File: config.mk
export PLATFORM = asap7
export DESIGN_NAME = aud_i2s_player_flat
export DESIGN_NICKNAME = d
export VERILOG_FILES = /design/src/rtl/aud_pkg.sv /design/src/rtl/aud_i2s_player_if.sv /design/src/rtl/aud_lrck_edge.sv /design/src/rtl/aud_i2s_player.sv /design/src/flat_wrapper.sv
export SDC_FILE = /design/constraint.sdc
export NUM_CORES = 1
export LEC_CHECK = 0
export BUFFER_PORTS_ARGS = -buffer_cell BUFx2_ASAP7_75t_R
export CAP_MARGIN = 10
export CORE_MARGIN = 1.2
export CORE_UTILIZATION = 32
export CORNER = TC
export DETAILED_ROUTE_END_ITERATION = 10
export PLACE_DENSITY_LB_ADDON = 0.25
export SLEW_MARGIN = 25
export SYNTH_ARGS = -nofsm -noshare
export SYNTH_HDL_FRONTEND = slang
export SYNTH_SLANG_ARGS = --single-unit
File: constraint.sdc
# times in ps, capacitances in fF
create_clock -name i_clk -period 464 [get_ports i_clk]
set_input_delay 23.2 -clock i_clk [delete_from_list [all_inputs] [get_ports i_clk]]
set_output_delay 23.2 -clock i_clk [all_outputs]
set_load 2 [all_outputs]
File: src/rtl/aud_pkg.sv
// ============================================================================
// aud_pkg : shared types and defaults for the I2S playback path
// Rev 1.0
// ============================================================================
`default_nettype none

package aud_pkg;

  typedef enum logic [1:0] {
    S_IDLE  = 2'd0,
    S_SYNC  = 2'd1,
    S_SHIFT = 2'd2,
    S_TAIL  = 2'd3
  } player_state_t;

  localparam int AUD_WIDTH    = 16;
  localparam int AUD_VOL_BITS = 3;

endpackage

`default_nettype wire

File: src/rtl/aud_i2s_player_if.sv
// ============================================================================
// aud_i2s_player_if : DSP-side sample/control bus and codec-side serial pin
// Rev 1.0
// ============================================================================
`default_nettype none

interface aud_i2s_player_if
  import aud_pkg::*;
#(
  parameter int WIDTH    = AUD_WIDTH,
  parameter int VOL_BITS = AUD_VOL_BITS
);

  logic                i_en;
  logic                i_daclrck;
  logic [WIDTH-1:0]    i_dac_data;
  logic                i_mute;
  logic [VOL_BITS-1:0] i_vol;
  logic                o_aud_dacdat;
  logic                o_sample_req;
  logic                o_trunc_err;

  modport master (
    output i_en, i_daclrck, i_dac_data, i_mute, i_vol,
    input  o_aud_dacdat, o_sample_req, o_trunc_err
  );

  modport slave (
    input  i_en, i_daclrck, i_dac_data, i_mute, i_vol,
    output o_aud_dacdat, o_sample_req, o_trunc_err
  );

endinterface

`default_nettype wire

File: src/rtl/aud_lrck_edge.sv
// ============================================================================
// aud_lrck_edge : registers DACLRCK and flags its rising/falling edges
// Rev 1.0
// ============================================================================
`default_nettype none

module aud_lrck_edge (
  input  logic clk,
  input  logic lrck,
  output logic lrck_edge,
  output logic rise,
  output logic fall
);

  logic r_lrck_d;

  // Reset value equals the live pin, so no reset branch is needed.
  always_ff @(posedge clk) begin
    r_lrck_d <= lrck;
  end

  assign lrck_edge = lrck ^ r_lrck_d;
  assign rise      = lrck_edge & lrck;
  assign fall      = lrck_edge & ~lrck;

endmodule

`default_nettype wire

File: src/rtl/aud_i2s_player.sv
// ============================================================================
// aud_i2s_player : serialises one attenuated PCM sample per frame onto DACDAT
//                  in I2S format, same sample on left and right slots
// Rev 1.0
// ============================================================================
`default_nettype none

module aud_i2s_player
  import aud_pkg::*;
#(
  parameter int WIDTH    = AUD_WIDTH,
  parameter int VOL_BITS = AUD_VOL_BITS
) (
  input  logic              i_clk,
  input  logic              i_rst,
  aud_i2s_player_if.slave   bus
);

  localparam int             CNT_W      = (WIDTH > 1) ? $clog2(WIDTH) : 1;
  localparam logic [CNT_W-1:0] C_LAST_BIT = CNT_W'(WIDTH - 1);

  player_state_t        r_state;
  player_state_t        w_next;
  logic [WIDTH-1:0]     r_shift;
  logic [WIDTH-1:0]     r_hold;
  logic [CNT_W-1:0]     r_bit_cnt;
  logic                 r_dacdat;
  logic                 r_sample_req;
  logic                 r_trunc_err;

  logic                 w_edge;
  logic                 w_rise;
  logic                 w_fall;
  logic signed [WIDTH-1:0] w_scaled;
  logic [WIDTH-1:0]     w_sample;
  logic                 w_latch;
  logic                 w_reload_hold;
  logic                 w_shift;
  logic                 w_trunc;

  aud_lrck_edge u_lrck_edge (
    .clk       (i_clk),
    .lrck      (bus.i_daclrck),
    .lrck_edge (w_edge),
    .rise      (w_rise),
    .fall      (w_fall)
  );

  assign w_scaled = $signed(bus.i_dac_data) >>> bus.i_vol;
  assign w_sample = bus.i_mute ? '0 : w_scaled;

  always_ff @(posedge i_clk) begin
    if (i_rst) begin
      r_state <= S_IDLE;
    end else begin
      r_state <= w_next;
    end
  end

  // A dropped enable always wins over an LRCK edge: no latch, no reload.
  always_comb begin
    w_next        = r_state;
    w_latch       = 1'b0;
    w_reload_hold = 1'b0;
    w_shift       = 1'b0;
    w_trunc       = 1'b0;
    case (r_state)
      S_IDLE: begin
        if (bus.i_en) begin
          w_next = S_SYNC;
        end
      end
      S_SYNC: begin
        if (!bus.i_en) begin
          w_next = S_IDLE;
        end else if (w_fall) begin
          w_latch = 1'b1;
          w_next  = S_SHIFT;
        end
      end
      S_SHIFT: begin
        w_shift = 1'b1;
        if (w_edge) begin
          w_trunc = (r_bit_cnt != C_LAST_BIT);
          if (!bus.i_en) begin
            w_next = S_IDLE;
          end else begin
            w_latch       = w_fall;
            w_reload_hold = w_rise;
            w_next        = S_SHIFT;
          end
        end else if (r_bit_cnt == C_LAST_BIT) begin
          w_next = S_TAIL;
        end
      end
      S_TAIL: begin
        if (w_edge) begin
          if (!bus.i_en) begin
            w_next = S_IDLE;
          end else begin
            w_latch       = w_fall;
            w_reload_hold = w_rise;
            w_next        = S_SHIFT;
          end
        end
      end
      default: begin
        w_next = S_IDLE;
      end
    endcase
  end

  // The bit driven on the edge cycle still belongs to the previous slot,
  // which yields the one-bit I2S delay for the reloaded MSB.
  always_ff @(posedge i_clk) begin
    if (i_rst) begin
      r_shift      <= '0;
      r_hold       <= '0;
      r_bit_cnt    <= '0;
      r_dacdat     <= 1'b0;
      r_sample_req <= 1'b0;
      r_trunc_err  <= 1'b0;
    end else begin
      r_sample_req <= w_latch;
      r_dacdat     <= w_shift & r_shift[WIDTH-1];
      if (w_trunc) begin
        r_trunc_err <= 1'b1;
      end
      if (w_latch) begin
        r_hold <= w_sample;
      end
      if (w_latch) begin
        r_shift   <= w_sample;
        r_bit_cnt <= '0;
      end else if (w_reload_hold) begin
        r_shift   <= r_hold;
        r_bit_cnt <= '0;
      end else if (w_shift) begin
        r_shift   <= {r_shift[WIDTH-2:0], 1'b0};
        r_bit_cnt <= r_bit_cnt + CNT_W'(1);
      end
    end
  end

  assign bus.o_aud_dacdat = r_dacdat;
  assign bus.o_sample_req = r_sample_req;
  assign bus.o_trunc_err  = r_trunc_err;

endmodule

`default_nettype wire

File: src/flat_wrapper.sv
// flat-port wrapper written by rule: the top's interface ports become plain ports
module aud_i2s_player_flat import aud_pkg::*;
#(
  parameter int WIDTH    = AUD_WIDTH,
  parameter int VOL_BITS = AUD_VOL_BITS
)
  (i_clk, i_rst, bus_i_en, bus_i_daclrck, bus_i_dac_data, bus_i_mute, bus_i_vol, bus_o_aud_dacdat, bus_o_sample_req, bus_o_trunc_err);
  aud_i2s_player_if #(.WIDTH(WIDTH), .VOL_BITS(VOL_BITS)) bus_i ();
  input  logic i_clk;
  input  logic i_rst;
  input wire logic [$bits(bus_i.i_en)-1:0] bus_i_en;
  input wire logic [$bits(bus_i.i_daclrck)-1:0] bus_i_daclrck;
  input wire logic [$bits(bus_i.i_dac_data)-1:0] bus_i_dac_data;
  input wire logic [$bits(bus_i.i_mute)-1:0] bus_i_mute;
  input wire logic [$bits(bus_i.i_vol)-1:0] bus_i_vol;
  output wire logic [$bits(bus_i.o_aud_dacdat)-1:0] bus_o_aud_dacdat;
  output wire logic [$bits(bus_i.o_sample_req)-1:0] bus_o_sample_req;
  output wire logic [$bits(bus_i.o_trunc_err)-1:0] bus_o_trunc_err;
  assign bus_i.i_en = bus_i_en;
  assign bus_i.i_daclrck = bus_i_daclrck;
  assign bus_i.i_dac_data = bus_i_dac_data;
  assign bus_i.i_mute = bus_i_mute;
  assign bus_i.i_vol = bus_i_vol;
  assign bus_o_aud_dacdat = bus_i.o_aud_dacdat;
  assign bus_o_sample_req = bus_i.o_sample_req;
  assign bus_o_trunc_err = bus_i.o_trunc_err;
  aud_i2s_player #(.WIDTH(WIDTH), .VOL_BITS(VOL_BITS)) u_core (.i_clk(i_clk), .i_rst(i_rst), .bus(bus_i));
endmodule
==> impl_metrics.tcl, run 1 <==
set metrics [dict create \
    die_h_microns 13.7 \
    status "completed" \
    rr_worst_depth 6 \
    r2r_end "u_core.r_shift[14]" \
    die_w_microns 13.7 \
    intPower_uw 152 \
    min_to "u_core.bus.o_sample_req" \
    min_period_over_period 0.713 \
    htreeDepth 2 \
    start_util 0.330 \
    netlist_area_sq_um 41.0 \
    ys_seq_area_frac 0.299 \
    worstSetupPathType "reg -> reg" \
    n_antenna_cell 0 \
    power.leakage_uw 0.0371 \
    cts-root-buf "BUFx4" \
    drtPass1Iterations 2 \
    slew_headroom 0.523 \
    ant_nets 0 \
    n_fill_cell 595 \
    grt_pass1_vias 2566 \
    hold_class "in -> reg" \
    grt_pass1_wl_microns 1240 \
    p_sw_uw 57.9 \
    setup_tns_ps 0 \
    syn_nets 344 \
    max_freq_mhz 3020 \
    hold_depth 2 \
    grt_setup_unrepaired "no" \
    ys_ff_latch 42 \
    yosys.area.top_type_share 0.299 \
    crit_fanout 15 \
    wl_per_cell_microns 1.85 \
    cp_top_family "compound AO/OA/AOI/OAI gates" \
    combPwrFrac 0.188 \
    num_rows 41 \
    min_period_ps 331 \
    start_kind "flop" \
    viasPerCell 6.77 \
    clockBufferDepth 2 \
    clkPwrFrac 0.272 \
    grt-ovfl-total 0 \
    synthToLayoutAreaGrowth_pct 5.97 \
    avgSynthCellArea_sq_um 0.128 \
    drt_wl_total_microns 764 \
    tightest_slew_ps 153 \
    rrSetupSlack_ps 133 \
    port_buffers 26 \
    vias 2790 \
    dieArea_sq_um 188 \
    power_frac_seq 0.540 \
    syn-instance-count 320 \
    cp_num_buf_inv 1 \
    p_per_area_mw_per_mm2 4830 \
    maxSlewViolCount 0 \
    drive_gt1_frac 0.376 \
    critPathArrivalTime_ps 380 \
    clk_latency_ps 56 \
    sw_frac_of_total 0.276 \
    core_area_sq_um 124 \
    finalHoldViolCount 0 \
    worstHoldStart "bus_i_en" \
    grt_max_degree 44 \
    gp_congestion 0.518 \
    final_cell_area_sq_um 43.4 \
    numClockSinks 42 \
    slowest_stage "DFFHQNx1" \
    synth_cell_types 33 \
    drc 0 \
    rr_startpoint "u_core.r_state[1]" \
    final_nets 355 \
    peakVddDrop_v 0.00202 \
    total_power_uw 210 \
    hold_buffers 2 \
    setup_viol_count_final 0 \
    crit_chain "AOI211x1, BUFx3, AND3x2, OA211x2, NOR2x1, AOI221x1" \
    yosys.area.top_type "DFFHQNx1" \
    cp-startpoint "u_core.r_state[1]" \
    synthTopCellsByArea "DFFHQNx1 (30%), OA211x2 (10%), NAND2x1 (6.8%)" \
    skew_ps 3.02 \
    numCtsBuffers 5 \
    cts_tree "done" \
    drt-initial-drc-count 50 \
    yosysWarnings 1 \
    cap_violations 0 \
    cts_resized 0 \
    cpPeakStageDelay_ps 101 \
    gr-usage-all-layers 0.0488 \
    clk_pin_slew_worst_paths_ps 23 \
    crit_required_ps 513 \
    postCtsSetupRepairBufs 0 \
    hpwl_microns 545 \
    placedInstanceArea_sq_um 42.7 \
    cp-end-kind "flop" \
    ios 27 \
]
area by class of cell:
type,instances,area [sq um],share of cell area
flip-flops and latches,42,12.2,0.282
inverters,36,1.57,0.0362
well taps,82,2.39,0.0550
clock buffers,6,0.627,0.0144
repair buffers,29,2.13,0.0490
multi-input cells,217,24.5,0.563
power by group through the flow:
stage                     registers, uW  logic [uW]  clock network [uW]
after floorplan                     117        36.2                   0
after global placement              118        39.4                   0
after detailed placement            118        39.3                   0
after CTS                           113        39.7                57.3
after global routing                113        41.8                60.0
final                               113        39.5                57.1
worst max path at each step:
stage / slack, ps / depth (start not counted) / to
final: 133 / 6 / u_core.r_shift[14]
after global placement: 141 / 4 / u_core.r_bit_cnt[3]
after detailed placement: 132 / 4 / u_core.r_bit_cnt[3]
after floorplan: 215 / 6 / u_core.r_shift[6]
after global routing: 117 / 6 / u_core.r_shift[14]
after CTS: 133 / 6 / u_core.r_shift[14]
layout by cell type, fill, tap and decap left out, types with 5 or more instances in the layout:
master / instances
OR3x1: 16
BUFx4: 5
AO22x2: 6
NOR2x1: 17
AND2x2: 13
AOI211x1: 5
NAND2x1: 32
OA211x2: 36
AOI21x1: 18
INVx1: 36
DFFHQNx1: 42
OA21x2: 18
BUFx2: 28
OA31x2: 7
AO21x1: 13
AOI221x1: 6
metrics by stage:
| step | utilization | hold slack [ps] | cells | setup slack (ps) |
|---|---|---|---|---|
| after floorplan | - | 12.6 | 320 | 215 |
| after global placement | 0.343 | 43.7 | 404 | 141 |
| after detailed placement | 0.343 | 43.4 | 404 | 132 |
| after CTS | 0.349 | 11.2 | 412 | 133 |
| after global routing | 0.349 | 13.6 | 412 | 117 |
| final | 0.349 | 13.3 | 412 | 133 |
Yosys cell counts, drive strengths merged:
master / n
NAND2: 32
INV: 36
AOI21: 18
OA31: 7
AND3: 5
OA211: 36
AOI211: 5
AO22: 6
AO221: 4
OR4: 1
NAND3: 2
NOR2: 17
DFFHQN: 42
XOR2: 2
AO32: 1
AO21: 13
AOI221: 6
OR3: 16
OAI21: 3
AOI22: 2
OAI22: 2
AND4: 3
OR2: 2
AND2: 16
BUF: 25
OA21: 18
state kept, by name, summed over array words and instances, names as in the netlist:
signal and count:
u_core.bus.o_sample_req 1, u_core.r_bit_cnt 4, u_core.u_lrck_edge.r_lrck_d 1, u_core.bus.o_aud_dacdat 1, u_core.r_state 2, u_core.bus.o_trunc_err 1
u_core.r_shift 16, u_core.r_hold 16
logic make-up (layout without fill, tap and decap cells):
kind of cell,after synthesis,count (layout),synth area share
AOI/OAI and AO/OA,121,121,0.376
xor gates and xnor gates,2,2,0.00782
buffers and inverters,61,71,0.104
DFF,42,42,0.299
and+or+nand+nor,94,94,0.213
routing by layer:
| layer | vias to the layer above | part of all wire | global-route usage | wire length (microns) |
|---|---|---|---|---|
| M7 | - | 0 | 0 | 0 |
| M1 | 1149 | - | - | - |
| M5 | 0 | 0.013 | 0.00983 | 10 |
| M2 | 1538 | 0.46 | 0.122 | 352 |
| M4 | 7 | 0.069 | 0.0168 | 53 |
| M3 | 96 | 0.45 | 0.0893 | 347 |
| M6 | 0 | 0 | 0 | 0 |
Note: power is estimated with default switching activity, not from simulation.
==> run 2, diff against run 1 <==
==> constraint.sdc (replaced) <==
# times in ps, capacitances in fF
create_clock -name i_clk -period 330 [get_ports i_clk]
set_input_delay 16.5 -clock i_clk [delete_from_list [all_inputs] [get_ports i_clk]]
set_output_delay 16.5 -clock i_clk [all_outputs]
set_load 2 [all_outputs]
==> run 2 against run 1 <==
Net effect:
- combinational power up 44%
- largest power group unchanged
- cell count grew 1.5%
- count of clock-buffer cells in the layout increased by 1
==> impl_metrics.tcl, run 2 (synthesized netlist as in run 1, its figures left out) <==
set metrics [dict create \
    stdcell_count 418 \
    grt_setup_unrepaired "no" \
    hold_class "in -> reg" \
    hpwl_microns 556 \
    cpPeakStageDelay_ps 88 \
    min_period_ps 297 \
    viasPerCell 6.77 \
    grt_pass1_vias 2578 \
    min_period_over_period 0.901 \
    peakVddDrop_v 0.00393 \
    power.leakage_uw 0.0392 \
    ant_nets 0 \
    drtPass1Iterations 3 \
    grt_max_degree 44 \
    p_per_area_mw_per_mm2 8020 \
    final_common_cell "DFFHQNx1" \
    dieArea_sq_um 188 \
    clk_latency_ps 58 \
    max_freq_mhz 3360 \
    maxSlewViolCount 0 \
    hold_ws_ps 3.95 \
    intPower_uw 270 \
    grt_pass1_wl_microns 1230 \
    gp_congestion 0.541 \
    htreeDepth 2 \
    clk_pin_slew_worst_paths_ps 28 \
    status "completed" \
    num_rows 41 \
    cts_tree "done" \
    slew_headroom 0.525 \
    final_nets 359 \
    place_ws_ps 39.3 \
    clkPwrFrac 0.399 \
    drt-initial-drc-count 64 \
    crit_required_ps 384 \
    grt-ovfl-total 0 \
    critPathArrivalTime_ps 351 \
    cap_violations 0 \
    numClockSinks 42 \
    die_w_microns 13.7 \
    crit_chain "NAND3x2, AO21x1, OA21x2, BUFx6f, AOI21x1, OA31x2" \
    drive_gt1_frac 0.387 \
    largestRegisters "u_core.r_hold x16, u_core.r_shift x16, u_core.r_bit_cnt x4" \
    wl_per_cell_microns 1.81 \
    setup_tns_ps 0 \
    port_buffers 26 \
    cts-root-buf "BUFx4" \
    dp.cells 408 \
    setup_viol_count_final 0 \
    ios 27 \
    synthToLayoutAreaGrowth_pct 9.00 \
    drc 0 \
    finalWorstSetupSlack_ps 32.8 \
    slowest_stage "DFFHQNx1" \
    n_antenna_cell 0 \
    combPwrFrac 0.158 \
    start_kind "flop" \
    vias 2830 \
    skew_ps 3.38 \
    crit_fanout 20 \
    gr-usage-all-layers 0.0485 \
    finalHoldViolCount 0 \
    power_frac_seq 0.443 \
    drt_wl_total_microns 757 \
    cp-end-kind "flop" \
    worstSetupPathType "reg -> reg" \
    cts_resized 0 \
    final_cell_mix "DFFHQNx1 (42), INVx1 (36), OA211x2 (36)" \
    sw_frac_of_total 0.247 \
    tightest_slew_ps 152 \
    p_sw_uw 88.6 \
    die_h_microns 13.7 \
    core_area_sq_um 124 \
    clockBufferDepth 2 \
    start_util 0.330 \
    numCtsBuffers 5 \
]
-- run 2: changes by cell type in the layout (fill, tap and decap cells not counted), sizes merged --
cell and change:
BUF +5, INV +1
-- run 2: path summary, 6_finish.rpt --
kind	startpoint	end	slack, ps	cells past startpoint
hold reg to reg	u_core.bus.o_trunc_err	u_core.bus.o_trunc_err	54	1
setup / recovery	u_core.u_lrck_edge.r_lrck_d	u_core.r_shift[2]	33	6
setup reg to reg	u_core.u_lrck_edge.r_lrck_d	u_core.r_shift[2]	33	6
hold / removal	bus_i_en	u_core.r_hold[12]	4	3
-- run 2: stage by stage --
stage	area, sq um	power [uW]	utilization
after detailed placement	43.1	222	0.347
after global placement	43.1	222	0.347
after CTS	44.7	361	0.359
after global routing	44.7	368	0.359
after floorplan	41.0	215	-
final	44.7	358	0.359
-- run 2: cell type report --
class	instances	area [sq um]
Fill cell	588	79.7
Multi-Input combinational cell	217	24.5
Clock buffer	7	1.39
Clock inverter	1	0.0729
Tap cell	82	2.39
Inverter	36	1.57
Timing Repair Buffer	33	2.54
Sequential cell	42	12.2
-- run 2: worst max-delay path, delay by kind of cell (launching register included) --
kind	cells	cell delay, ps
AND/OR/NAND/NOR	1	45
buffers and inverters	1	38
AO/OA/AOI/OAI	4	113
flip-flops	1	88
-- run 2: power by group through the flow --
stage	clock, uW	combinational, uW	sequential, uW
floorplan	0	50.8	164
global placement	0	56.5	165
detailed placement	0	56.5	165
CTS	145	57.1	159
global route	149	59.8	159
finish	143	56.7	159
-- run 2: what timing repair did --
| item | CTS | global route |
|---|---|---|
| endpoints found under the hold margin | 1 | 0 |
| setup buffers | 0 | 0 |
| hold buffers | 2 | 0 |
-- run 2: per-layer routing --
layer  wire [microns]  share of wire  vias up  global-route usage
M4                 53          0.070        8              0.0174
M7                  0              0        -                   0
M5                  9          0.012        0             0.00940
M1                  -              -     1159                   -
M2                347           0.46     1570               0.119
M3                346           0.46       93              0.0903
M6                  0              0        0                   0
